===== src/rtl/sdhci_cd_pkg.sv =====
// Shared definitions for the SD host card-detect / write-protect front end.
package sdhci_cd_pkg;

   // Debouncer state: no stable value yet, settled, or timing a candidate.
   typedef enum logic [1:0] {
      INIT     = 2'd0,
      STABLE   = 2'd1,
      DEBOUNCE = 2'd2
   } cd_state_e;

   // Default hold time of the card-detect level, in clk cycles.
   localparam int unsigned SdCdDebounceDefault = 32'd65536;

endpackage : sdhci_cd_pkg


===== src/rtl/sd_card_detect_if.sv =====
// Host-register side of the card-detect front end: the Host Control 1
// card-detect controls in, the Present State fields and the interrupt-status
// set pulses out.
interface sd_card_detect_if;

   logic cd_signal_select;        // 1 = use cd_test_level instead of the pin
   logic cd_test_level;           // 1 = card present
   logic card_inserted;           // debounced state, 1 = inserted
   logic card_state_stable;       // 1 = no debounce in progress
   logic card_detect_pin_level;   // selected, undebounced level, 1 = present
   logic write_protect_pin_level; // synchronised WP pin
   logic card_insertion;          // one-cycle insertion status set pulse
   logic card_removal;            // one-cycle removal status set pulse

   // Host controller register block.
   modport master (
      output cd_signal_select,
      output cd_test_level,
      input  card_inserted,
      input  card_state_stable,
      input  card_detect_pin_level,
      input  write_protect_pin_level,
      input  card_insertion,
      input  card_removal
   );

   // Card-detect front end.
   modport slave (
      input  cd_signal_select,
      input  cd_test_level,
      output card_inserted,
      output card_state_stable,
      output card_detect_pin_level,
      output write_protect_pin_level,
      output card_insertion,
      output card_removal
   );

endinterface : sd_card_detect_if


===== src/rtl/sd_level_debounce.sv =====
// Generic 1-bit debouncer: a level must hold for DebounceCycles cycles before
// it becomes the stable value. Emits one-cycle rise/fall pulses when the
// stable value changes (and a rise pulse when the first stable value is 1).
module sd_level_debounce
   import sdhci_cd_pkg::*;
#(
   parameter int unsigned DebounceCycles = SdCdDebounceDefault,
   parameter int unsigned CntWidth       = $clog2(DebounceCycles)
) (
   input  logic clk_i,
   input  logic rst_ni,
   input  logic level,
   output logic stable_value,
   output logic stable_flag,
   output logic rise_pulse,
   output logic fall_pulse
);

   // The counter reaches CntMax on the edge that completes the hold time, so
   // the terminal decision is taken while it still reads CntLast.
   localparam logic [CntWidth-1:0] CntMax  = CntWidth'(DebounceCycles - 32'd1);
   localparam logic [CntWidth-1:0] CntLast = CntWidth'(DebounceCycles - 32'd2);
   localparam logic [CntWidth-1:0] CntOne  = CntWidth'(32'd1);

   cd_state_e             state_r, state_s;
   logic [CntWidth-1:0]   cnt_r, cnt_s;
   logic                  cand_r, cand_s;
   logic                  value_r, value_s;
   logic                  flag_r;
   logic                  rise_r, rise_s;
   logic                  fall_r, fall_s;
   logic                  hold_done_s;

   // Next-state logic: candidate tracking, saturating counter and FSM.
   always_comb begin
      state_s     = state_r;
      cnt_s       = cnt_r;
      cand_s      = cand_r;
      value_s     = value_r;
      rise_s      = 1'b0;
      fall_s      = 1'b0;
      hold_done_s = (level == cand_r) && (cnt_r == CntLast);

      if (level != cand_r) begin
         cnt_s  = '0;
         cand_s = level;
      end else if (cnt_r != CntMax) begin
         cnt_s = cnt_r + CntOne;
      end else begin
         cnt_s = cnt_r;
      end

      case (state_r)
         INIT: begin
            if (hold_done_s) begin
               state_s = STABLE;
               value_s = cand_r;
               rise_s  = cand_r;
            end else begin
               state_s = INIT;
            end
         end
         STABLE: begin
            // In STABLE the candidate equals the stable value, so a differing
            // level has already cleared the counter above.
            if (level != value_r) begin
               state_s = DEBOUNCE;
            end else begin
               state_s = STABLE;
            end
         end
         DEBOUNCE: begin
            if (hold_done_s) begin
               state_s = STABLE;
               value_s = cand_r;
               rise_s  = cand_r & ~value_r;
               fall_s  = ~cand_r & value_r;
            end else begin
               state_s = DEBOUNCE;
            end
         end
         default: begin
            state_s = INIT;
         end
      endcase
   end

   // State, counter and registered outputs; synchronous active-low reset.
   always_ff @(posedge clk_i) begin
      if (!rst_ni) begin
         state_r <= INIT;
         cnt_r   <= '0;
         cand_r  <= 1'b0;
         value_r <= 1'b0;
         flag_r  <= 1'b0;
         rise_r  <= 1'b0;
         fall_r  <= 1'b0;
      end else begin
         state_r <= state_s;
         cnt_r   <= cnt_s;
         cand_r  <= cand_s;
         value_r <= value_s;
         flag_r  <= (state_s == STABLE);
         rise_r  <= rise_s;
         fall_r  <= fall_s;
      end
   end

   assign stable_value = value_r;
   assign stable_flag  = flag_r;
   assign rise_pulse   = rise_r;
   assign fall_pulse   = fall_r;

endmodule : sd_level_debounce


===== src/rtl/sd_card_detect.sv =====
// Card-detect and write-protect front end: pin synchronisers, Host Control 1
// test-level override, card-detect debounce and insertion/removal pulses.
module sd_card_detect
   import sdhci_cd_pkg::*;
#(
   parameter int unsigned DebounceCycles = SdCdDebounceDefault,
   parameter int unsigned CntWidth       = $clog2(DebounceCycles)
) (
   input  logic            clk_i,
   input  logic            rst_ni,
   input  logic            card_detect_ni,
   input  logic            write_protect_i,
   sd_card_detect_if.slave host
);

   // The CD pin is inverted before the first flop so the synchroniser carries
   // presence; its reset value 0 then reads as "no card".
   logic present_meta_r;
   logic present_sync_r;
   logic wp_meta_r;
   logic wp_sync_r;
   logic pin_level_r;
   logic sel_level_s;
   logic stable_value_s;
   logic stable_flag_s;
   logic insertion_s;
   logic removal_s;

   // Two-flop synchronisers for the CD and WP pins.
   always_ff @(posedge clk_i) begin
      if (!rst_ni) begin
         present_meta_r <= 1'b0;
         present_sync_r <= 1'b0;
         wp_meta_r      <= 1'b0;
         wp_sync_r      <= 1'b0;
      end else begin
         present_meta_r <= ~card_detect_ni;
         present_sync_r <= present_meta_r;
         wp_meta_r      <= write_protect_i;
         wp_sync_r      <= wp_meta_r;
      end
   end

   // Select between the synchronised pin and the host test level.
   always_comb begin
      if (host.cd_signal_select) begin
         sel_level_s = host.cd_test_level;
      end else begin
         sel_level_s = present_sync_r;
      end
   end

   // Undebounced card-detect level as seen by Present State.
   always_ff @(posedge clk_i) begin
      if (!rst_ni) begin
         pin_level_r <= 1'b0;
      end else begin
         pin_level_r <= sel_level_s;
      end
   end

   sd_level_debounce #(
      .DebounceCycles (DebounceCycles),
      .CntWidth       (CntWidth)
   ) u_debounce (
      .clk_i        (clk_i),
      .rst_ni       (rst_ni),
      .level        (sel_level_s),
      .stable_value (stable_value_s),
      .stable_flag  (stable_flag_s),
      .rise_pulse   (insertion_s),
      .fall_pulse   (removal_s)
   );

   assign host.card_inserted           = stable_value_s;
   assign host.card_state_stable       = stable_flag_s;
   assign host.card_detect_pin_level   = pin_level_r;
   assign host.write_protect_pin_level = wp_sync_r;
   assign host.card_insertion          = insertion_s;
   assign host.card_removal            = removal_s;

endmodule : sd_card_detect


===== src/flat_wrapper.sv =====
// flat-port wrapper written by rule: the top's interface ports become plain ports
module sd_card_detect_flat import sdhci_cd_pkg::*;
#(
   parameter int unsigned DebounceCycles = SdCdDebounceDefault,
   parameter int unsigned CntWidth       = $clog2(DebounceCycles)
)
  (clk_i, rst_ni, card_detect_ni, write_protect_i, host_cd_signal_select, host_cd_test_level, host_card_inserted, host_card_state_stable, host_card_detect_pin_level, host_write_protect_pin_level, host_card_insertion, host_card_removal);
  sd_card_detect_if host_i ();
  input  logic clk_i;
  input  logic rst_ni;
  input  logic card_detect_ni;
  input  logic write_protect_i;
  input wire logic [$bits(host_i.cd_signal_select)-1:0] host_cd_signal_select;
  input wire logic [$bits(host_i.cd_test_level)-1:0] host_cd_test_level;
  output wire logic [$bits(host_i.card_inserted)-1:0] host_card_inserted;
  output wire logic [$bits(host_i.card_state_stable)-1:0] host_card_state_stable;
  output wire logic [$bits(host_i.card_detect_pin_level)-1:0] host_card_detect_pin_level;
  output wire logic [$bits(host_i.write_protect_pin_level)-1:0] host_write_protect_pin_level;
  output wire logic [$bits(host_i.card_insertion)-1:0] host_card_insertion;
  output wire logic [$bits(host_i.card_removal)-1:0] host_card_removal;
  assign host_i.cd_signal_select = host_cd_signal_select;
  assign host_i.cd_test_level = host_cd_test_level;
  assign host_card_inserted = host_i.card_inserted;
  assign host_card_state_stable = host_i.card_state_stable;
  assign host_card_detect_pin_level = host_i.card_detect_pin_level;
  assign host_write_protect_pin_level = host_i.write_protect_pin_level;
  assign host_card_insertion = host_i.card_insertion;
  assign host_card_removal = host_i.card_removal;
  sd_card_detect #(.DebounceCycles(DebounceCycles), .CntWidth(CntWidth)) u_core (.clk_i(clk_i), .rst_ni(rst_ni), .card_detect_ni(card_detect_ni), .write_protect_i(write_protect_i), .host(host_i));
endmodule

===== config.mk =====
export PLATFORM = asap7
export DESIGN_NAME = sd_card_detect_flat
export DESIGN_NICKNAME = d
export VERILOG_FILES = /design/src/rtl/sdhci_cd_pkg.sv /design/src/rtl/sd_card_detect_if.sv /design/src/rtl/sd_level_debounce.sv /design/src/rtl/sd_card_detect.sv /design/src/flat_wrapper.sv
export SDC_FILE = /design/constraint.sdc
export NUM_CORES = 1
export LEC_CHECK = 0
export BUFFER_PORTS_ARGS = -buffer_cell BUFx4_ASAP7_75t_R
export CORE_MARGIN = 1
export CORE_UTILIZATION = 35
export CORNER = TC
export CTS_BUF_LIST = BUFx4_ASAP7_75t_R BUFx8_ASAP7_75t_R
export CTS_CLUSTER_DIAMETER = 25
export DETAILED_ROUTE_END_ITERATION = 6
export PLACE_DENSITY = 0.63
export SYNTH_ARGS = -nofsm -noshare
export SYNTH_HDL_FRONTEND = slang
export SYNTH_HIERARCHICAL = 1
export SYNTH_MINIMUM_KEEP_SIZE = 0
export SYNTH_SLANG_ARGS = --single-unit

===== constraint.sdc =====
# times in ps, capacitances in fF
create_clock -name clk_i -period 530 [get_ports clk_i]
set_input_delay 26.5 -clock clk_i [delete_from_list [all_inputs] [get_ports clk_i]]
set_output_delay 26.5 -clock clk_i [all_outputs]
set_load 0.5 [all_outputs]

==> run_results.csv, run 1 <==
group,metric,value,unit
clock_network,cts_made_buffers,3,
finish,nNetsFinal,163,
worst_setup_path,critical-path-max-stage-delay,58,ps
clock_network,clock_sinks,27,
worst_setup_path,timing.critical_path.required,584,ps
grt,track_usage,0.0441,
grt,grt_start_max_net_pins,15,
detailed_routing,antenna_violating_nets_remaining,0,
yosys,ys_types,27,
sta,achievable-frequency,3680,MHz
worst_setup_path,crit_path_top_delay_cell,"OR5x1_ASAP7_75t_R",
sta,worst_pin_slew,65.8,ps
die,die_y,9.31,um
yosys,synth.net_count,148,
detailed_routing,routed_wire_length_per_instance,1.38,um
yosys,cell_types_with_the_largest_area_share_after_synthesis,"DFFHQNx1_ASAP7_75t_R 42%, NOR2x1_ASAP7_75t_R 4.7%, OR4x1_ASAP7_75t_R 4.4%, INVx1_ASAP7_75t_R 4.2%, OA21x2_ASAP7_75t_R 3.8%",
hold_path,whs_path_depth,2,
worst_setup_path,ff2ff_path_depth,6,
clock_network,clock_latency,54,ps
grt,number_of_global_route_vias_before_repair,1156,
yosys,ys_warn_count,34,
worst_setup_path,reg2reg_to,"u_core/u_debounce/stable_value",
finish,fin_util,0.426,
sta,finalClockSkew,2.89,ps
pwr,vdd_drop_max,1.03,mV
sta,fin_hold_ws,4.49,ps
pwr,power.density,4690,nW/um^2
worst_setup_path,critPathMaxFanout,4,
sta,fin_crit_sh,0.513,
detailed_routing,postRouteWirelength,288,um
finish,mostFrequentLayoutCell,"DFFHQNx1_ASAP7_75t_R",
yosys,synth.ff_latch_count,27,
worst_setup_path,cp-end-kind,"register",
finish,syn2layout_area_growth,15.7,%
sta,timing.final.max_slew_violations,0,
die,design.core.area,50.8,um^2
clock_network,cts_tree,"built",
yosys,area_share_of_the_largest_cell_type_after_synthesis,0.421,
grt,grt_first_pass_wirelength,503,um
die,initial_utilization,0.368,
finish,final.fill_count,252,
sta,fin_tns_setup,0,ps
finish,final-seq-area,7.87,um^2
worst_setup_path,r2r_start,"u_core/present_sync_r",
sta,report.final.hold_viol_count,0,
pwr,total_power,0.101,mW
clock_network,ctsRootBufferMaster,"BUFx4_ASAP7_75t_R",
yosys,synth_area,18.7,um^2
placed_design,dp.cells,202,
clock_network,cts_buffer_depth,2,
detailed_routing,dr_total_vias,1227,
die,die-width,9.31,um
sta,post-route-min-period,272,ps
worst_setup_path,rrSetupSlack,258,ps
pwr,power_leakage,18.4,nW
worst_setup_path,timing.critical_path.from,"u_core/present_sync_r",
clock_network,clk_pin_slew,27,ps
worst_setup_path,path_class,"register to register",
worst_setup_path,critical_path.cell_chain,"NOR2x1 > OR2x2 > XNOR2x2 > OR5x1 > OR4x1 > OA211x2",
yosys,seq_area_frac_synth,0.421,
yosys,yosysTopAreaCell,"DFFHQNx1_ASAP7_75t_R",
detailed_routing,remaining_drc_errors,0,
worst_setup_path,cp-start-kind,"register",
outcome,run_status,"finished, final reports clean",
detailed_routing,length_of_the_first_detailed_routing_pass_in_iterations,3,
finish,layout.cells.non_filler,208,
detailed_routing,drt_iter0_drc,27,
placed_design,dp.final_hpwl,222,um
die,io-pin-count,12,
yosys,avgSynthCellArea,0.132,um^2
yosys,netlist_instances,142,
finish,post_route_cells_drive_above_1_share,0.327,
clock_network,post_cts.repair.setup_buffers,0,
placed_design,io_buffer_count,11,
hold_path,holdCritStartpoint,"rst_ni",
detailed_routing,number_of_vias_per_cell_after_detailed_routing,5.90,
finish,antenna_cells_inserted,0,
flow_run,drv.max_cap_violation_count,0,
clock_network,h_tree_level_count,1,
die,die_area,86.6,um^2
sta,setup_viol,0,
die,row_count,26,
placed_design,final_weighted_congestion_in_routability_driven_placement,0.502,
hold_path,min_to,"u_core/host.card_detect_pin_level",
sta,unrepaired_setup_endpoints_after_global_routing,"false",
worst_setup_path,worst-endpoint-arrival,326,ps
hold_path,holdCritPathClass,"input port to register",
finish,layout.cells.most_common_list,"27 x DFFHQNx1_ASAP7_75t_R, 18 x INVx1_ASAP7_75t_R, 15 x BUFx4_ASAP7_75t_R, 10 x NOR2x1_ASAP7_75t_R, 8 x OR4x1_ASAP7_75t_R",
grt,grt_overflow_total,0,
sta,max_slew_margin,0.794,
finish,multi_input_area,9.71,um^2
## through the flow
stage	instance area (um^2)	setup slack, ps
3_5_place_dp	21.1	260
2_1_floorplan	18.7	265
3_3_place_gp	21.1	260
6_report	21.6	258
4_1_cts	21.6	259
5_1_grt	21.6	252
## worst max-delay path by stage
stage	end	slack, ps
2_1_floorplan	u_core/u_debounce/fall_pulse	265
3_3_place_gp	u_core/u_debounce/stable_value	260
3_5_place_dp	u_core/u_debounce/stable_value	260
4_1_cts	u_core/u_debounce/stable_value	259
5_1_grt	u_core/u_debounce/stable_value	252
6_report	u_core/u_debounce/stable_value	258
## report_power, final
| part | internal [mW] | switching, mW | total (mW) |
|---|---|---|---|
| Clock | 0.0137 | 0.0175 | 0.0312 |
| Sequential | 0.0610 | 0.00109 | 0.0621 |
| Combinational | 0.00425 | 0.00378 | 0.00805 |
## worst max-delay path, delay by kind of cell (launching register included)
family | cells | cell delay (ps)
compound gates | 1 | 35
flops | 1 | 55
simple gates | 4 | 142
xor+xnor | 1 | 38
## synth_stat cells, drive strengths merged
master / count
AND2: 8
AND3: 6
AND4: 1
AND5: 3
AO21: 5
AOI21: 5
BUF: 3
DFFHQN: 27
INV: 19
NAND2: 3
NAND3: 1
NOR2: 10
NOR3: 2
OA21: 7
OA211: 5
OAI21: 5
OR2: 7
OR3: 7
OR4: 9
OR5: 4
XNOR2: 2
XOR2: 3
## sequential cells by signal (all words and copies together) (netlist names)
| signal | flops |
|---|---|
| u_core/u_debounce/state_r | 1 |
| u_core/wp_meta_r | 1 |
| u_core/u_debounce/stable_flag | 1 |
| u_core/u_debounce/cnt_r | 16 |
| u_core/u_debounce/cand_r | 1 |
| u_core/host.write_protect_pin_level | 1 |
| u_core/u_debounce/rise_pulse | 1 |
| u_core/present_meta_r | 1 |
| u_core/present_sync_r | 1 |
| u_core/u_debounce/stable_value | 1 |
| u_core/u_debounce/fall_pulse | 1 |
| u_core/host.card_detect_pin_level | 1 |
## repair_timing
item,in CTS,in global routing
hold endpoints to repair,2,0
gates resized for setup,0,0
hold buffers,2,0
## cell families after synthesis
kind of cell    Yosys count  synth area share
flops                    27             0.421
compound gates           27             0.155
buf+inv                  22            0.0593
xor+xnor                  5            0.0429
simple gates             61             0.321
## routing by layer
layer	track usage	wire length (um)
M2	0.101	122
M3	0.0876	142
M4	0.0141	18
M7	0	0
M6	0	0
M5	0.0113	4
## layout make-up
type                            count  share of cell area
Inverter                           19              0.0391
Tap cell                           52              0.0701
Sequential cell                    27               0.364
Clock buffer                        4              0.0189
Multi-Input combinational cell     93               0.449
Timing Repair Buffer               13              0.0587
Power figures use the tool's default switching activity.
==> run 2: changes to the inputs <==
==> constraint.sdc (replaced) <==
# times in ps, capacitances in fF
create_clock -name clk_i -period 270 [get_ports clk_i]
set_input_delay 13.5 -clock clk_i [delete_from_list [all_inputs] [get_ports clk_i]]
set_output_delay 13.5 -clock clk_i [all_outputs]
set_load 0.5 [all_outputs]
==> run_results.csv, run 2 (synthesized netlist as in run 1, its figures left out) <==
group,metric,value,unit
die,die-width,9.31,um
finish,nNetsFinal,186,
sta,max_slew_margin,0.812,
detailed_routing,route.m4.wl,12,um
sta,unrepaired_setup_endpoints_after_global_routing,"true",
detailed_routing,remaining_drc_errors,0,
detailed_routing,drt_iter0_drc,21,
clock_network,cts_tree,"built",
sta,achievable-frequency,3800,MHz
clock_network,clock_latency,55,ps
worst_setup_path,crit_family,"simple AND/OR/NAND/NOR gates",
die,io-pin-count,12,
clock_network,cts_repair_resizes,0,
grt,grt_overflow_total,0,
worst_setup_path,cp-end-kind,"register",
grt,grt_first_pass_wirelength,538,um
hold_path,holdCritPathClass,"input port to register",
sta,post-route-min-period,263,ps
worst_setup_path,timing.critical_path.buf_inv,0,
hold_path,whs_path_depth,4,
worst_setup_path,timing.critical_path.required,324,ps
die,die_y,9.31,um
grt,track_usage,0.0462,
sta,worst_pin_slew,60.3,ps
sta,setup_viol,0,
die,row_count,26,
finish,fin_util,0.464,
pwr,total_power,0.203,mW
die,die_area,86.6,um^2
placed_design,dp.final_hpwl,236,um
finish,post_route_cells_drive_above_1_share,0.413,
detailed_routing,number_of_vias_per_cell_after_detailed_routing,5.65,
clock_network,ctsRootBufferMaster,"BUFx4_ASAP7_75t_R",
worst_setup_path,ff2ff_path_depth,6,
worst_setup_path,cp-start-kind,"register",
detailed_routing,dr_total_vias,1306,
finish,syn2layout_area_growth,26.1,%
finish,regMostFlops,"u_core/u_debounce/cnt_r",
sta,finalClockSkew,3.12,ps
clock_network,h_tree_level_count,1,
worst_setup_path,critical_path_cell_count,6,
detailed_routing,postRouteWirelength,303,um
pwr,vdd_drop_max,2.04,mV
sta,timing.final.max_slew_violations,0,
sta,report.final.hold_viol_count,0,
grt,grt_start_max_net_pins,15,
placed_design,io_buffer_count,11,
die,initial_utilization,0.368,
outcome,run_status,"finished, final reports clean",
grt,number_of_global_route_vias_before_repair,1290,
placed_design,final_weighted_congestion_in_routability_driven_placement,0.520,
sta,fin_hold_ws,9.34,ps
finish,largest_register_ffs,16,
finish,mostFrequentLayoutCell,"DFFHQNx1_ASAP7_75t_R",
worst_setup_path,crit_path_top_delay_cell,"OR5x1_ASAP7_75t_R",
clock_network,clock_sinks,27,
finish,layout.cells.most_common_list,"27 x DFFHQNx1_ASAP7_75t_R, 18 x INVx1_ASAP7_75t_R, 18 x BUFx3_ASAP7_75t_R, 15 x BUFx4_ASAP7_75t_R, 10 x NOR2x1_ASAP7_75t_R",
worst_setup_path,critPathMaxFanout,4,
worst_setup_path,worst-endpoint-arrival,317,ps
finish,antenna_cells_inserted,0,
die,design.core.area,50.8,um^2
clock_network,clk_pin_slew,27,ps
detailed_routing,m2Wirelength,134,um
clock_network,cts_buffer_depth,2,
worst_setup_path,critical_path.cell_chain,"NOR2x1 > OR2x2 > XNOR2x2 > OR5x1 > OR4x1 > OA211x2",
detailed_routing,routed_wire_length_per_instance,1.31,um
detailed_routing,m3RoutedLength,152,um
detailed_routing,antenna_violating_nets_remaining,0,
pwr,power_leakage,22.2,nW
clock_network,cts_made_buffers,3,
worst_setup_path,critical-path-max-stage-delay,56,ps
worst_setup_path,path_class,"register to register",
pwr,power.density,8640,nW/um^2
detailed_routing,length_of_the_first_detailed_routing_pass_in_iterations,4,
flow_run,drv.max_cap_violation_count,0,
sta,fin_crit_sh,0.974,
==> run 2: cell count changes in the layout (fill, tap and decap cells not counted), sizes merged <==
cell,change
BUF,+23
==> run 2: worst paths after layout <==
| path | slack, ps | startpoint | endpoint |
|---|---|---|---|
| worst max-delay path | 7 | u_core/present_sync_r | u_core/u_debounce/stable_value |
| worst min-delay path | 9 | rst_ni | u_core/u_debounce/stable_flag |
| worst max register to register | 7 | u_core/present_sync_r | u_core/u_debounce/stable_value |
| worst min register to register | 53 | u_core/u_debounce/cnt_r[15] | u_core/u_debounce/cnt_r[15] |
==> run 2: final cells by class <==
class | count | area, um^2
clock buffer | 4 | 0.408
fill | 257 | 27.2
inverter | 19 | 0.846
multi-input combinational | 93 | 9.71
sequential | 27 | 7.87
tap | 52 | 1.52
timing repair buffer | 36 | 3.21
==> run 2: layer usage <==
layer  track usage  part of all wire  vias to the layer above
M6               0                 0                        0
M4          0.0155             0.040                        4
M2           0.107              0.44                      702
M3          0.0919              0.50                       34
M7               0                 0                        -
M5         0.00979             0.013                        0
M1               -                 -                      566
==> run 2: timing repair <==
action | CTS | global route
setup endpoints to repair | 0 | 1
hold endpoints to repair | 9 | 0
setup buffers | 0 | 2
hold buffers | 7 | 0
==> run 2: per-stage QoR <==
stage          setup TNS [ps]  setup WS (ps)  std cells  cell area [um^2]
2_1_floorplan               0           5.10        142              18.7
6_report                    0           6.89        231              23.6
4_1_cts                     0           3.56        229              23.4
3_5_place_dp                0           5.78        218              22.5
3_3_place_gp                0           7.16        218              22.5
5_1_grt                 -1.80          -1.80        231              23.6
==> run 2: power by group <==
part           total, mW  leakage (nW)  internal [mW]  switching (mW)
Combinational     0.0209          15.7         0.0115         0.00944
Clock             0.0616         0.477         0.0269          0.0347
Sequential         0.121          5.96          0.120         0.00114
==> run 2: worst reg2reg max path: cells and delay by family (launching register included) <==
| kind | cells | stage delay [ps] |
|---|---|---|
| AOI/OAI and AO/OA | 1 | 35 |
| and+or+nand+nor | 4 | 136 |
| DFF | 1 | 55 |
| xor gates and xnor gates | 1 | 37 |
==> run 3: changes to the inputs <==
--- a/config.mk
+++ b/config.mk
@@ -10,9 +10,8 @@
 export CORE_UTILIZATION = 35
 export CORNER = TC
 export CTS_BUF_LIST = BUFx4_ASAP7_75t_R BUFx8_ASAP7_75t_R
-export CTS_CLUSTER_DIAMETER = 25
 export DETAILED_ROUTE_END_ITERATION = 6
-export PLACE_DENSITY = 0.63
+export PLACE_DENSITY = 0.65
 export SYNTH_ARGS = -nofsm -noshare
 export SYNTH_HDL_FRONTEND = slang
 export SYNTH_HIERARCHICAL = 1
==> constraint.sdc (replaced) <==
# times in ps, capacitances in fF
create_clock -name clk_i -period 230 [get_ports clk_i]
set_input_delay 11.5 -clock clk_i [delete_from_list [all_inputs] [get_ports clk_i]]
set_output_delay 11.5 -clock clk_i [all_outputs]
set_load 0.5 [all_outputs]
==> run_results.csv, run 3 (synthesized netlist as in run 1, its figures left out) <==
group,metric,value,unit
grt,track_usage,0.0490,
sta,finalWorstSetupSlack,-31.9,ps
detailed_routing,remaining_drc_errors,0,
flow_run,drv.max_cap_violation_count,0,
worst_setup_path,path_class,"register to register",
worst_setup_path,ff2ff_path_depth,6,
placed_design,dp.cells,228,
clock_network,ctsRootBufferMaster,"BUFx4_ASAP7_75t_R",
sta,setup_viol,19,
worst_setup_path,reg2reg_to,"u_core/u_debounce/stable_value",
worst_setup_path,worst-endpoint-arrival,315,ps
placed_design,io_buffer_count,11,
die,die-width,9.31,um
finish,design_area,25.6,um^2
detailed_routing,postRouteWirelength,328,um
grt,grt_overflow_total,0,
die,io-pin-count,12,
finish,antenna_cells_inserted,0,
clock_network,h_tree_level_count,1,
finish,fin_util,0.504,
pwr,vdd_drop_max,2.50,mV
hold_path,whs_path_depth,3,
die,design.core.area,50.8,um^2
die,die_area,86.6,um^2
worst_setup_path,r2r_start,"u_core/present_sync_r",
detailed_routing,antenna_violating_nets_remaining,0,
hold_path,holdCritPathClass,"input port to register",
hold_path,min_to,"u_core/u_debounce/state_r[1]",
grt,grt_start_max_net_pins,15,
clock_network,clock_latency,55,ps
clock_network,cts_tree,"built",
sta,unrepaired_setup_endpoints_after_global_routing,"true",
detailed_routing,length_of_the_first_detailed_routing_pass_in_iterations,3,
worst_setup_path,critPathMaxFanout,4,
placed_design,dpl-instance-area,23.4,um^2
finish,mostFrequentLayoutCell,"BUFx3_ASAP7_75t_R",
clock_network,clk_pin_slew,27,ps
finish,syn2layout_area_growth,37.0,%
pwr,power_leakage,25.9,nW
clock_network,cts_made_buffers,3,
die,initial_utilization,0.368,
worst_setup_path,critical-path-max-stage-delay,55,ps
finish,post_route_cells_drive_above_1_share,0.477,
finish,layout.cells.most_common_list,"29 x BUFx3_ASAP7_75t_R, 27 x DFFHQNx1_ASAP7_75t_R, 18 x INVx1_ASAP7_75t_R, 15 x BUFx4_ASAP7_75t_R, 10 x NOR2x1_ASAP7_75t_R",
detailed_routing,routed_wire_length_per_instance,1.33,um
sta,report.final.hold_viol_count,0,
clock_network,clock_sinks,27,
finish,layout.cells.non_filler,247,
detailed_routing,drt_iter0_drc,10,
sta,fin_hold_ws,6.94,ps
sta,post-route-min-period,262,ps
grt,grt_first_pass_wirelength,553,um
detailed_routing,number_of_vias_per_cell_after_detailed_routing,5.79,
sta,worst_pin_slew,51.9,ps
worst_setup_path,cp-end-kind,"register",
detailed_routing,dr_total_vias,1430,
die,die_y,9.31,um
sta,timing.final.max_slew_violations,0,
clock_network,cts_buffer_depth,2,
placed_design,final_weighted_congestion_in_routability_driven_placement,0.518,
placed_design,dp.final_hpwl,246,um
outcome,run_status,"complete, but fails checks",
sta,achievable-frequency,3820,MHz
worst_setup_path,timing.critical_path.required,283,ps
pwr,power.density,9480,nW/um^2
finish,regMostFlops,"u_core/u_debounce/cnt_r",
sta,max_slew_margin,0.838,
worst_setup_path,crit_path_top_delay_cell,"DFFHQNx1_ASAP7_75t_R",
grt,number_of_global_route_vias_before_repair,1359,
sta,fin_crit_sh,1.14,
hold_path,holdCritStartpoint,"rst_ni",
finish,nNetsFinal,202,
finish,largest_register_ffs,16,
die,row_count,26,
outcome,failed_checks,"setup timing",
worst_setup_path,rrSetupSlack,-32,ps
worst_setup_path,cp-start-kind,"register",
sta,finalClockSkew,2.85,ps
worst_setup_path,critical_path.cell_chain,"NOR2x1 > OR2x2 > XNOR2x2 > OR5x1 > OR4x1 > OA211x2",
-- run 3: what timing repair did --
item	4_1_cts	5_1_grt
setup buffers	5	3
resized for setup	8	0
cloned	0	0
hold buffers	8	0
setup endpoints to repair	17	21
endpoints found under the hold margin	9	0
pin swaps	10	6
-- run 3: cell type report --
class	instances	area, um^2
fillers	256	25.2
multi-input cells	93	10.1
flip-flops and latches	27	7.87
repair buffers	52	4.83
well taps	52	1.52
inverters	19	0.846
clock buffers	4	0.408
-- run 3: through the flow --
step	setup TNS (ps)	total power [mW]	worst slack [ps]
3_5_place_dp	-344	0.172	-33.5
5_1_grt	-283	0.249	-38.0
2_1_floorplan	-154	0.162	-30.3
3_3_place_gp	-305	0.171	-28.7
4_1_cts	-336	0.245	-29.3
6_report	-159	0.243	-31.9
-- run 3: report_power, final --
part	total [mW]	internal [mW]	switching (mW)
Combinational	0.0297	0.0171	0.0126
Clock	0.0714	0.0315	0.0398
Sequential	0.142	0.141	0.00110
-- run 3: metal layers --
metal,track usage,wire length (um),vias to the layer above
M5,0.0132,8,0
M4,0.0169,17,9
M2,0.103,131,772
M7,0,0,-
M6,0,0,0
M1,-,-,598
M3,0.104,170,51
-- run 3: worst max-delay path, delay by kind of cell, from the launching register on --
kind	cells	cell delay (ps)
xor+xnor	1	36
flops	1	55
simple gates	4	132
compound gates	1	36
-- run 3: worst max path at each step --
stage	cells after the start	from	slack, ps	end
floorplan	6	u_core/present_sync_r	-30	u_core/u_debounce/stable_value
global placement	6	u_core/present_sync_r	-29	u_core/u_debounce/stable_value
detailed placement	6	u_core/present_sync_r	-34	u_core/u_debounce/stable_value
CTS	6	u_core/present_sync_r	-29	u_core/u_debounce/stable_value
global route	6	u_core/present_sync_r	-38	u_core/u_debounce/stable_value
finish	6	u_core/present_sync_r	-32	u_core/u_debounce/stable_value
